## src/rtl/fifo_frame_pkg.sv

```systemverilog
`default_nettype none
// ============================================================================
// Module  : fifo_frame_pkg
// Brief   : Shared types and constants for the FIFO frame parser.
// Revision: 1.0
// ============================================================================
package fifo_frame_pkg;

    typedef enum logic [1:0] {
        ST_LEN     = 2'd0,
        ST_PAYLOAD = 2'd1,
        ST_CHECK   = 2'd2,
        ST_DISCARD = 2'd3
    } state_t;

    localparam int                 c_cnt_w   = 16;
    localparam logic [c_cnt_w-1:0] c_cnt_max = {c_cnt_w{1'b1}};

endpackage
`default_nettype wire

```

## src/rtl/sat_counter16.sv

```systemverilog
`default_nettype none
// ============================================================================
// Module  : sat_counter16
// Brief   : Increment-enable counter that sticks at its maximum value.
// Revision: 1.0
// ============================================================================
module sat_counter16
    import fifo_frame_pkg::*;
(
    input  logic               clk,
    input  logic               rst,
    input  logic               i_inc,
    output logic [c_cnt_w-1:0] o_count
);

    logic [c_cnt_w-1:0] count_q;
    logic [c_cnt_w-1:0] count_d;

    always_comb begin
        count_d = count_q;
        if (i_inc && (count_q != c_cnt_max)) begin
            count_d = count_q + c_cnt_w'(1);
        end
    end

    always_ff @(posedge clk) begin
        if (rst) begin
            count_q <= '0;
        end else begin
            count_q <= count_d;
        end
    end

    assign o_count = count_q;

endmodule
`default_nettype wire

```

## src/rtl/fifo_frame_parser.sv

```systemverilog
`default_nettype none
// ============================================================================
// Module  : fifo_frame_parser
// Brief   : Splits the FIFO byte stream into length/payload/checksum frames.
// Revision: 1.0
// ============================================================================
module fifo_frame_parser
    import fifo_frame_pkg::*;
#(
    parameter int WIDTH   = 8,
    parameter int MAX_LEN = 16
) (
    input  logic               out_clk,
    input  logic               reset,
    input  logic               fifo_e,
    input  logic [WIDTH-1:0]   fifo_data,
    output logic               fifo_rd,
    output logic [WIDTH-1:0]   m_data,
    output logic               m_valid,
    input  logic               m_ready,
    output logic               m_last,
    output logic               frame_done,
    output logic               frame_err,
    output logic [c_cnt_w-1:0] frame_count,
    output logic [c_cnt_w-1:0] err_count
);

    localparam logic [WIDTH-1:0] c_max_len = WIDTH'(MAX_LEN);
    localparam logic [WIDTH:0]   c_one_r   = (WIDTH+1)'(1);

    state_t           state_q, state_d;
    logic [WIDTH-1:0] byte_q, byte_d;
    logic [WIDTH-1:0] sum_q, sum_d;
    logic [WIDTH:0]   remain_q, remain_d;
    logic             byte_v_q, byte_v_d;
    logic             rd_pend_q, rd_pend_d;

    logic w_in_payload;
    logic w_last;
    logic w_take;
    logic w_done;
    logic w_err;
    logic w_good;

    assign w_in_payload = (state_q == ST_PAYLOAD);
    assign w_last       = (remain_q == c_one_r);
    // Only the payload state waits on the consumer; every other state eats its byte.
    assign w_take       = byte_v_q & (!w_in_payload | m_ready);
    assign fifo_rd      = !reset & !fifo_e & !rd_pend_q & (!byte_v_q | w_take);

    always_comb begin
        state_d  = state_q;
        sum_d    = sum_q;
        remain_d = remain_q;
        w_done   = 1'b0;
        w_err    = 1'b0;
        w_good   = 1'b0;
        if (w_take) begin
            case (state_q)
                ST_LEN: begin
                    if (byte_q == '0) begin
                        w_err = 1'b1;
                    end else if (byte_q > c_max_len) begin
                        w_err    = 1'b1;
                        remain_d = {1'b0, byte_q} + c_one_r;
                        state_d  = ST_DISCARD;
                    end else begin
                        sum_d    = byte_q;
                        remain_d = {1'b0, byte_q};
                        state_d  = ST_PAYLOAD;
                    end
                end
                ST_PAYLOAD: begin
                    sum_d    = sum_q + byte_q;
                    remain_d = remain_q - c_one_r;
                    if (w_last) begin
                        state_d = ST_CHECK;
                    end
                end
                ST_CHECK: begin
                    w_done  = 1'b1;
                    w_good  = (byte_q == sum_q);
                    w_err   = (byte_q != sum_q);
                    state_d = ST_LEN;
                end
                ST_DISCARD: begin
                    remain_d = remain_q - c_one_r;
                    if (w_last) begin
                        state_d = ST_LEN;
                    end
                end
                default: state_d = ST_LEN;
            endcase
        end
    end

    always_comb begin
        byte_d    = byte_q;
        byte_v_d  = byte_v_q;
        rd_pend_d = fifo_rd;
        if (rd_pend_q) begin
            byte_d   = fifo_data;
            byte_v_d = 1'b1;
        end else if (w_take) begin
            byte_v_d = 1'b0;
        end
    end

    always_ff @(posedge out_clk) begin
        if (reset) begin
            state_q   <= ST_LEN;
            byte_q    <= '0;
            byte_v_q  <= 1'b0;
            rd_pend_q <= 1'b0;
            sum_q     <= '0;
            remain_q  <= '0;
        end else begin
            state_q   <= state_d;
            byte_q    <= byte_d;
            byte_v_q  <= byte_v_d;
            rd_pend_q <= rd_pend_d;
            sum_q     <= sum_d;
            remain_q  <= remain_d;
        end
    end

    assign m_valid    = w_in_payload & byte_v_q;
    assign m_data     = byte_q;
    assign m_last     = w_in_payload & w_last;
    assign frame_done = w_done;
    assign frame_err  = w_err;

    sat_counter16 u_good_cnt (
        .clk     (out_clk),
        .rst     (reset),
        .i_inc   (w_good),
        .o_count (frame_count)
    );

    sat_counter16 u_err_cnt (
        .clk     (out_clk),
        .rst     (reset),
        .i_inc   (w_err),
        .o_count (err_count)
    );

endmodule
`default_nettype wire

```

## config.mk

```make
export PLATFORM = asap7
export DESIGN_NAME = fifo_frame_parser
export DESIGN_NICKNAME = d
export VERILOG_FILES = /design/src/rtl/fifo_frame_pkg.sv /design/src/rtl/sat_counter16.sv /design/src/rtl/fifo_frame_parser.sv
export SDC_FILE = /design/constraint.sdc
export NUM_CORES = 1
export LEC_CHECK = 0
export ABC_AREA = 0
export ABC_CLOCK_PERIOD_IN_PS = 680
export BUFFER_PORTS_ARGS = -buffer_cell BUFx2_ASAP7_75t_R
export CAP_MARGIN = 20
export CORE_UTILIZATION = 35
export CORNER = WC
export CTS_CLUSTER_DIAMETER = 25
export DETAILED_ROUTE_END_ITERATION = 16
export PLACE_DENSITY_LB_ADDON = 0.12
export SYNTH_ARGS = -nofsm -noshare
export SYNTH_HDL_FRONTEND = slang
export SYNTH_SLANG_ARGS = --single-unit
export TNS_END_PERCENT = 20
```

## constraint.sdc

```tcl
# times in ps, capacitances in fF
create_clock -name out_clk -period 680 [get_ports out_clk]
set_input_delay 34 -clock out_clk [delete_from_list [all_inputs] [get_ports out_clk]]
set_output_delay 34 -clock out_clk [all_outputs]
set_load 1 [all_outputs]
```

=== Word-level counts from Yosys, hierarchy flattened ===
Cells that the tools add are included.

* Add/sub/neg operators: 5
* Magnitude comparators: 1
* Eq/ne operators: 12
* Multiplexer cells: 21
* Bitwise logic cells: 8
* Reductions and logical operators: 16

{| class="wikitable"
|+ Operators with widths
! cell !! number
|-
| adder 16 x 1 -> 16 bit (second input constant) || 2
|-
| inequality test 16 bit (second input constant) || 2
|-
| 2-to-1 mux 9 bit || 2
|-
| case mux 9 bit (2 select lines) || 1
|-
| 2-to-1 mux 8 bit || 2
|-
| case mux 8 bit (2 select lines) || 1
|-
| adder 8 x 1 -> 9 bit (second input constant) || 1
|-
| == test 9 x 1 -> 1 bit (second input constant) || 1
|-
| 2-to-1 mux 1 bit || 9
|-
| subtractor 9 x 1 -> 9 bit (second input constant) || 1
|-
| adder 8 bit || 1
|-
| == test 8 bit || 1
|-
| > comparator 8 x 5 -> 1 bit (second input constant) || 1
|-
| zero test 8 bit || 1
|-
| 2-to-1 mux 2 bit || 4
|-
| inequality test 8 bit || 1
|-
| case mux 2 bit (4 select lines) || 1
|-
| AND reduction 4 bit || 2
|-
| AND 1 bit || 6
|-
| inequality test 2 bit (second input constant) || 3
|-
| nonzero test 2 bit || 3
|-
| zero test 1 bit || 5
|-
| == test 2 bit (second input constant) || 2
|-
| AND reduction 3 bit || 1
|-
| 7 further kinds || 9
|}

* Register bits: 61
* Bits of input ports: 12
* Output and inout bits: 45

=== Logic depth before layout (Yosys ltp) ===
Gate-level depths: netlist of run 1.

* Depth after elaboration: 6
* Depth in mapped cells: 10

=== By module ===
Synthesis of run 1 repeated with hierarchy kept, for this count alone.

* Cells, all modules: 475
* Area, all modules: 60.259 µm²

{| class="wikitable"
|+ By module, submodules not included
! module !! times used !! cells each !! area each (µm²)
|-
| fifo_frame_parser || 1 || 285 || 33.986
|-
| sat_counter16 || 2 || 95 || 13.137
|}

=== Worst setup path after synthesis of run 1 ===
No wires, ideal clock.

* Kind: register -> register
* Start point: reg u_err_cnt.count_q[0] (netlist: u_err_cnt.o_count[0])
* End point: reg u_err_cnt.count_q[10] (netlist: u_err_cnt.o_count[10])
* Arrival time: 487.8 ps
* Slack: 164.9 ps
* Cell stages (with the launch flop): 9
* Buffers on the path: 2
* Period minus slack after synthesis: 515.1 ps
* Cell sequence: DFFHQNx1 > OR5x1 > OR4x1 > OR3x1 > OA211x2 > BUFx6f > NAND2x1 > OA211x2 > BUFx3

* Word-level cells in the longest chain between the ends: 2
* Elaborated cells between the ends (all ways): 3

{| class="wikitable"
|+ Ends and longest elaborated chain
! item !! RTL line !! RTL
|-
| start: declaration || sat_counter16.sv:16 || <nowiki>logic [c_cnt_w-1:0] count_q;</nowiki>
|-
| start signal: assignment || sat_counter16.sv:30 || <nowiki>count_q <= count_d;</nowiki>
|-
| parallel branches: the longest is 2 deep, another holds adder 16 x 1 -> 16 bit || n/a ||
|}

Several ways; the timed one is not identified.
A chain may end at the register's enable or synchronous reset.

=== Worst setup path in the final report of run 1 ===
Same ends and word-level chain as after synthesis.

==> impl_results.md, run 1 <==
- Status: finished clean
- Initial DRC count: 119
- Setup CP Type: reg -> reg
- Worst-Skew Late Latency: 93 ps
- WHS Endpoint: m_data[5]
- Worst min-delay path category: in -> reg
- Avg Inst Size Synth: 0.119 µm²
- Starting Density: 35.6%
- Remaining DRCs: 0
- Final Hold Vio Count: 0
- Vias in the first global route: 4048
- Commonest non-fill, non-tap cell in the layout: BUFx2
- Final WL: 1240 µm
- HPWL Detailed: 914 µm
- Sink Count: 61
- Routed M2 length: 553 µm
- Pre-CTS WS: 106 ps
- Top Ports: 57
- Area of the multi-input gates: 33.6 µm²
- Setup TNS: 0 ps
- RSZ-0062 raised after global routing: no
- Cts bufs inserted: 9
- Worst setup slack after layout: 110 ps
- Total Routing Usage GR: 6.91%
- Net count of the finished layout: 543
- Drt first pass iters: 4
- Fin. max-slew vios: 0
- Routed Antenna Nets: 0
- PD cells: 2840 nW/µm²
- FF-to-FF Start: u_err_cnt.o_count[0]
- H-tree Lvls: 3
- Worst-margin pin slew: 234 ps
- Final worst path period share: 83.9%
- Cts repair resizes: 0
- Tmin final: 570 ps
- Share of post-route cells with drive strength above 1: 36.9%
- Post-Syn Area: 57.9 µm²
- Top Layer Used: M5
- Clk slew on worst S/H paths: 32 ps
- First-pass GRT wire length: 1980 µm
- Most frequent cells in the layout: BUFx2, DFFHQNx1, INVx1
- Max-capacitance violation count: 0
- Largest family of logic cells by synthesized area: simple AND/OR/NAND/NOR gates
- Post-DR vias/cell: 6.86
- Gate Count Post-Synth: 485
- Worst Path Required: 756 ps
- Leak pwr: 854 nW
- Fraction of the mapped netlist area in simple logic gates: 28.3%
- Via Count: 4310
- Worst hold start: fifo_data[5]
- Critical path arrival: 646 ps
- FMAX: 1750 MHz
- Worst Skew: 6.17 ps
- Layout area overhead: 11.4%
- Layout filler cell count: 861
- Critical Path End Type: flop
- Synthesized flop and latch total: 61
- Antenna Cells: 0
- Sequential-to-total area share from yosys stat: 30.7%
- Register-to-register setup slack: 110 ps
- Grt total ovfl: 0
- CTS max path bufs: 2
- Die Wd: 14.9 µm
- XOR/XNOR Fraction of Synth Area: 6.37%
- Register area: 17.8 µm²
- Compound-cell area share of the yosys netlist: 22.2%
- Die footprint: 221 µm²
- Postcts setup bufs: 0
- Startpoint types: flop
- WL M3: 574 µm
- Worst rel slew slack: 27.0%
- Row cnt: 47
- Final setup fails: 0
- Worst Reg-to-Reg Cells: 6
- Synthesized Nets: 498
- Port bufs: 56
- Pin count of the biggest net entering global routing: 31
- M4 routed WL: 87 µm
- Area share of fa/ha/maj cells after synthesis: 1.26%
- Core ar.: 162 µm²
- Gpl congestion: 0.546
- Largest fanout on the critical path: 25
- CTS tree: done
- Die span in y: 14.9 µm
- Routed wire per std cell: 1.97 µm
- Max VDD drop: 783 µV
- Worst R2R End: u_err_cnt.o_count[10]
- Yosys warns: 1
- Unique masters post-synth: 36
- Root buffer cell: BUFx4
- WHS Path Cells: 3
==> state kept, by name (all words and copies together) (netlist names) <==
| register | cells |
|---|---|
| byte_v_q | 1 |
| m_data | 8 |
| rd_pend_q | 1 |
| remain_q | 9 |
| state_q | 2 |
| sum_q | 8 |
| u_err_cnt.o_count | 16 |
| u_good_cnt.o_count | 16 |
==> per-layer routing <==
metal / track usage (%) / up-vias
M6: 0 / 0
M1: - / 1740
M5: 1.54 / 0
M3: 13.0 / 198
M7: 0 / -
M4: 2.71 / 26
M2: 16.4 / 2346
==> critical path, stage by stage (launching register included) <==
cell and delay, ps:
DFFHQNx1 101, OR5x1 83, OR4x1 88, OR3x1 53, OA211x2 110, NAND2x1 63, OA211x2 53
==> synth_stat cells, drive strengths merged <==
master / count / share of area [%]
DFFHQN: 61 / 31
INV: 61 / 4.6
BUF: 49 / 6.5
AND3: 38 / 5.7
NAND2: 35 / 5.3
AO21: 31 / 4.7
OA211: 22 / 4.4
AND2: 21 / 3.2
OR3: 20 / 3.0
NOR2: 19 / 2.9
OA21: 16 / 2.8
OR4: 14 / 2.5
XNOR2: 13 / 3.6
AND4: 10 / 1.8
XOR2: 10 / 2.8
OAI21: 9 / 1.8
AOI21: 8 / 1.6
AOI211: 7 / 2.1
AO32: 6 / 1.2
OR2: 6 / 0.91
NOR3: 5 / 1.4
OR5: 5 / 1.0
MAJ: 4 / 0.91
AND5: 2 / 0.40
AO221: 2 / 0.50
OA31: 2 / 0.76
OAI22: 2 / 0.50
AO31: 1 / 0.40
AOI221: 1 / 0.35
FA: 1 / 0.35
NAND3: 1 / 0.28
OA221: 1 / 0.40
OA222: 1 / 0.30
OA22: 1 / 0.25
==> timing repair <==
action                                  CTS  global route
hold endpoints to repair                 10             1
hold buffers                             11             1
endpoints found under the setup margin    0             0
==> cells by family (layout without fill, tap and decap cells) <==
family | Yosys count | in the layout
AND/OR/NAND/NOR | 176 | 176
buffers and inverters | 110 | 159
adder cells (fa/ha/maj) | 5 | 5
flip-flops | 61 | 61
XOR/XNOR | 23 | 23
AO/OA/AOI/OAI | 110 | 110
==> how the worst max path moves through the flow <==
stage                              start               endpoint  cells past startpoint
floorplan           u_err_cnt.o_count[0]  u_err_cnt.o_count[10]                      8
global placement    u_err_cnt.o_count[0]  u_err_cnt.o_count[10]                      6
detailed placement  u_err_cnt.o_count[0]  u_err_cnt.o_count[10]                      6
CTS                 u_err_cnt.o_count[0]  u_err_cnt.o_count[10]                      6
global route        u_err_cnt.o_count[0]  u_err_cnt.o_count[11]                      6
finish              u_err_cnt.o_count[0]  u_err_cnt.o_count[10]                      6
==> power breakdown <==
group          leakage [nW]  internal (mW)  switching, mW
logic                   672         0.0159         0.0168
clock network          26.0         0.0290         0.0319
registers               156         0.0860        0.00303
total                   854          0.131         0.0517
==> final cells by class <==
type / count / share of cell area (%)
Clock buffer: 12 / 2.10
Multi-Input combinational cell: 314 / 52.2
Timing Repair Buffer: 83 / 9.38
Inverter: 61 / 4.16
Sequential cell: 61 / 27.6
Clock inverter: 3 / 0.339
Tap cell: 94 / 4.25
==> through the flow <==
step	instance area, µm²	hold slack (ps)	std cells	utilization [%]	power [mW]
3_5_place_dp	62.0	72.9	601	38.2	0.125
4_1_cts	64.4	2.01	627	39.7	0.185
3_3_place_gp	62.0	75.5	601	38.2	0.125
5_1_grt	64.5	6.95	628	39.7	0.190
6_report	64.5	14.4	628	39.7	0.183
2_1_floorplan	57.9	47.4	485	-	0.121
Note: power is estimated with default switching activity, not from simulation.
==> run 2: changes to the inputs <==
--- a/config.mk
+++ b/config.mk
@@ -6,7 +6,7 @@
 export NUM_CORES = 1
 export LEC_CHECK = 0
 export ABC_AREA = 0
-export ABC_CLOCK_PERIOD_IN_PS = 680
+export ABC_CLOCK_PERIOD_IN_PS = 505
 export BUFFER_PORTS_ARGS = -buffer_cell BUFx2_ASAP7_75t_R
 export CAP_MARGIN = 20
 export CORE_UTILIZATION = 35
==> constraint.sdc (replaced) <==
# times in ps, capacitances in fF
create_clock -name out_clk -period 505 [get_ports out_clk]
set_input_delay 25.25 -clock out_clk [delete_from_list [all_inputs] [get_ports out_clk]]
set_output_delay 25.25 -clock out_clk [all_outputs]
set_load 1 [all_outputs]
==> impl_results.md, run 2 (synthesis gave the netlist of run 1 again) <==
- Status: finished clean
- Worst min-delay path category: in -> reg
- RSZ-0062 raised after global routing: yes
- Tmin final: 501 ps
- H-tree Lvls: 3
- Pin count of the biggest net entering global routing: 30
- Die span in y: 14.9 µm
- CTS tree: done
- Top Layer Used: M5
- Starting Density: 35.6%
- Worst hold start: fifo_data[2]
- HPWL Detailed: 991 µm
- Routed M2 length: 552 µm
- Area of the multi-input gates: 33.8 µm²
- Die Wd: 14.9 µm
- Net count of the finished layout: 594
- Gpl congestion: 0.556
- Pre-CTS WS: -3.99 ps
- Antenna Cells: 0
- WL M3: 632 µm
- Register area: 17.8 µm²
- Worst-Skew Late Latency: 93 ps
- Max-capacitance violation count: 0
- Worst Skew: 8.14 ps
- FMAX: 2000 MHz
- Remaining DRCs: 0
- Worst rel slew slack: 53.1%
- Post-DR vias/cell: 6.68
- Port bufs: 56
- Placed Area: 66.0 µm²
- Die footprint: 221 µm²
- Row cnt: 47
- Cell count after placement: 651
- Max VDD drop: 1320 µV
- Sink Count: 61
- Most frequent cells in the layout: BUFx2, DFFHQNx1, INVx1
- Drt first pass iters: 3
- Root buffer cell: BUFx4
- Critical Path End Type: flop
- Final Hold Vio Count: 0
- Worst Path Required: 577 ps
- WHS Path Cells: 3
- Largest fanout on the critical path: 6
- Leak pwr: 951 nW
- Critical path arrival: 573 ps
- Cts bufs inserted: 9
- Final Instance Area: 68.8 µm²
- Layout filler cell count: 865
- Finished Layout Cells: 679
- Worst-margin pin slew: 150 ps
- Clk slew on worst S/H paths: 37 ps
- Worst Reg-to-Reg Cells: 7
- Worst R2R End: u_good_cnt.o_count[11]
- Worst setup slack after layout: 3.81 ps
- Final setup fails: 0
- FF-to-FF Start: sum_q[7]
- First-pass GRT wire length: 2090 µm
- PD cells: 3710 nW/µm²
- Top Ports: 57
- Via Count: 4538
- Initial DRC count: 138
- Register-to-register setup slack: 4 ps
- Commonest non-fill, non-tap cell in the layout: BUFx2
- Overall Power: 0.255 mW
- Final worst path period share: 99.2%
- Layout area overhead: 18.9%
- Fin. max-slew vios: 0
- Routed Antenna Nets: 0
- CTS max path bufs: 2
- Total Routing Usage GR: 7.34%
- M4 routed WL: 88 µm
- Routed wire per std cell: 1.91 µm
- Share of post-route cells with drive strength above 1: 43.1%
- Startpoint types: flop
- Final WL: 1300 µm
- Core ar.: 162 µm²
- Vias in the first global route: 4205
- WHS Endpoint: m_data[2]
- Setup CP Type: reg -> reg
- Grt total ovfl: 0
run 2: cell types whose count changed in the layout (fill, tap and decap cells not counted), sizes merged:
| cell | previous run | this run |
|---|---|---|
| BUF | 95 | 147 |
| INV | 64 | 63 |
run 2: where the power goes:
part	internal [mW]	switching (mW)	leakage [nW]	total, mW
Clock	0.0415	0.0433	27.6	0.0849
Sequential	0.116	0.00224	156	0.118
Combinational	0.0256	0.0259	767	0.0523
Total	0.183	0.0715	951	0.255
run 2: area by class of cell:
type	count	area share, %
inverters	61	3.90
well taps	94	3.98
clock inverters	2	0.254
repair buffers	134	14.8
flip-flops and latches	61	25.9
clock buffers	13	2.14
multi-input cells	314	49.1
run 2: what timing repair did:
item                                    in CTS  in global routing
setup buffers                                0                  1
hold endpoints to repair                    11                  0
cloned                                       0                  0
endpoints found under the setup margin       1                 16
pin swaps                                    0                  3
resized for setup                            1                  5
hold buffers                                12                  0
run 2: metal layers:
layer,track usage [%],up-vias
M3,14.6,178
M1,-,1842
M7,0,-
M4,2.29,31
M5,1.74,0
M2,17.0,2487
M6,0,0
run 2: how the worst max path moves through the flow:
stage / end / slack [ps] / start / depth (start not counted)
after floorplan: u_err_cnt.o_count[13] / -6 / u_err_cnt.o_count[0] / 8
after global placement: u_good_cnt.o_count[10] / 3 / m_data[3] / 7
after detailed placement: u_good_cnt.o_count[10] / -4 / m_data[3] / 7
after CTS: u_good_cnt.o_count[10] / 0.6 / sum_q[7] / 7
after global routing: u_good_cnt.o_count[10] / -8 / m_data[3] / 7
final: u_good_cnt.o_count[11] / 4 / sum_q[7] / 7
run 2: through the flow:
stage	hold slack, ps	utilization (%)	setup TNS, ps
after global routing	0.229	42.4	-19.5
after detailed placement	67.4	40.7	-3.99
after CTS	5.27	42.2	0
after floorplan	38.7	-	-28.7
after global placement	67.3	40.7	0
final	6.88	42.4	0
run 2: critical path: stages, from the launching register on:
cell and delay (ps):
DFFHQNx1 91, XOR2x2 50, OR4x1 71, OR4x2 90
BUFx2 43, OR4x1 59, XNOR2x2 47, AND2x2 28
==> run 3: changes to the inputs <==
--- a/config.mk
+++ b/config.mk
@@ -14,6 +14,7 @@
 export CTS_CLUSTER_DIAMETER = 25
 export DETAILED_ROUTE_END_ITERATION = 16
 export PLACE_DENSITY_LB_ADDON = 0.12
+export REMOVE_ABC_BUFFERS = 1
 export SYNTH_ARGS = -nofsm -noshare
 export SYNTH_HDL_FRONTEND = slang
 export SYNTH_SLANG_ARGS = --single-unit
==> impl_results.md, run 3 (synthesis gave the netlist of run 1 again) <==
- Layout filler cell count: 851
- Max-capacitance violation count: 0
- Grt M3 use: 12.8%
- Clk slew on worst S/H paths: 32 ps
- Grt total ovfl: 0
- Layout area overhead: 18.3%
- Net Sw Frac: 27.6%
- Initial DRC count: 89
- Die span in y: 14.9 µm
- Antenna Cells: 0
- Via Count: 4531
- Final worst path period share: 98.2%
- Final Hold Vio Count: 0
- M4 usage: 2.06%
- Largest fanout on the critical path: 13
- Worst Skew: 6.33 ps
- Worst rel slew slack: 34.8%
- CTS tree: done
- Vias in the first global route: 4191
- Crit-path most repeated cell: BUFx2
- First-pass GRT wire length: 2010 µm
- Status: finished clean
- M2 Usage GRT: 17.2%
- Max VDD drop: 1340 µV
- Die footprint: 221 µm²
- Pin count of the biggest net entering global routing: 33
- FMAX: 2020 MHz
- CTS max path bufs: 2
- H-tree Lvls: 3
- Worst min-delay path category: in -> reg
- Worst Path Buf+Inv: 3
- Cts bufs inserted: 9
- Post-DR vias/cell: 6.67
- Slowest CP cell: DFFHQNx1
- Starting Density: 35.6%
- Register area: 17.8 µm²
- Startpoint types: flop
- Comb power frac: 20.9%
- Routed wire per std cell: 1.87 µm
- Final WL: 1270 µm
- Row cnt: 47
- Placed Area: 65.6 µm²
- Port bufs: 56
- Final setup fails: 0
- Cell Chain, Critical Path: BUFx2 > AND4x1 > BUFx2 > NAND3x1 > AND5x1 > BUFx3 > OAI21x1 > AO32x1 > OA21x2
- RSZ-0062 raised after global routing: no
- Cell count after placement: 646
- Remaining DRCs: 0
- Clk pwr share: 30.7%
- Finished Layout Cells: 679
- Core ar.: 162 µm²
- Pre-CTS WS: 3.63 ps
- Gpl congestion: 0.579
- Share of post-route cells with drive strength above 1: 43.1%
- HPWL Detailed: 970 µm
- Fin. max-slew vios: 0
- CP max stage delay: 90 ps
- PD cells: 3590 nW/µm²
- Worst Path Required: 594 ps
- Switch Pwr: 0.0679 mW
- Critical Path End Type: flop
- Setup TNS: 0 ps
- Die Wd: 14.9 µm
- Final worst hold slack: 7.14 ps
- Total Routing Usage GR: 7.04%
- Leak pwr: 943 nW
- Sink Count: 61
- Cell family with most CP delay: simple AND/OR/NAND/NOR gates
- Critical path arrival: 585 ps
- Worst setup slack after layout: 9.10 ps
- Drt first pass iters: 3
- Most used routing layer: M2
- Commonest non-fill, non-tap cell in the layout: BUFx2
- Final Instance Area: 68.5 µm²
- Setup CP Type: reg -> reg
- P_int: 0.177 mW
- Area of the multi-input gates: 33.7 µm²
- Routed Antenna Nets: 0
- Net count of the finished layout: 595
- Tmin final: 496 ps
- Top Ports: 57
- Root buffer cell: BUFx4
- Worst-Skew Late Latency: 91 ps
- Worst-margin pin slew: 209 ps
- Seq pwr share: 48.4%
- Most frequent cells in the layout: BUFx2, INVx1, DFFHQNx1
## run 3: power groups by stage
| stage | registers [mW] | logic (mW) | clock network (mW) |
|---|---|---|---|
| after floorplan | 0.125 | 0.0323 | 0 |
| after global placement | 0.123 | 0.0496 | 0 |
| after detailed placement | 0.123 | 0.0495 | 0 |
| after CTS | 0.119 | 0.0510 | 0.0771 |
| after global routing | 0.119 | 0.0540 | 0.0812 |
| final | 0.119 | 0.0514 | 0.0755 |
## run 3: what timing repair did
item | 4_1_cts | 5_1_grt
setup buffers | 0 | 4
endpoints found under the hold margin | 12 | 2
resized for setup | 0 | 5
endpoints found under the setup margin | 0 | 20
hold buffers | 13 | 2
## run 3: per-layer routing
layer | part of all wire, % | wire [µm]
M7 | 0 | 0
M6 | 0 | 0
M5 | 2.5 | 32
M4 | 6.3 | 80
M3 | 45 | 570
M2 | 46 | 586
## run 3: final cells by class
cell class | count | area share, %
clock inverters | 1 | 0.106
repair buffers | 135 | 14.8
well taps | 94 | 4.00
inverters | 61 | 3.92
clock buffers | 13 | 1.96
flip-flops and latches | 61 | 26.0
multi-input cells | 314 | 49.2
## run 3: final timing paths
path | from | end | slack (ps) | cells after the start
worst max-delay path | m_data[4] | sum_q[4] | 9 | 9
worst min-delay path | fifo_data[0] | m_data[0] | 7 | 3
worst max register to register | m_data[4] | sum_q[4] | 9 | 9
worst min register to register | u_good_cnt.o_count[15] | u_good_cnt.o_count[15] | 85 | 1
## run 3: through the flow
stage	power, mW	util [%]
floorplan	0.158	-
global placement	0.173	40.4
detailed placement	0.173	40.4
CTS	0.247	41.8
global route	0.254	42.2
finish	0.246	42.2
## run 3: tightest hold or removal path, stage by stage
cell and delay [ps]:
BUFx2 23, BUFx2 26, OA211x2 46
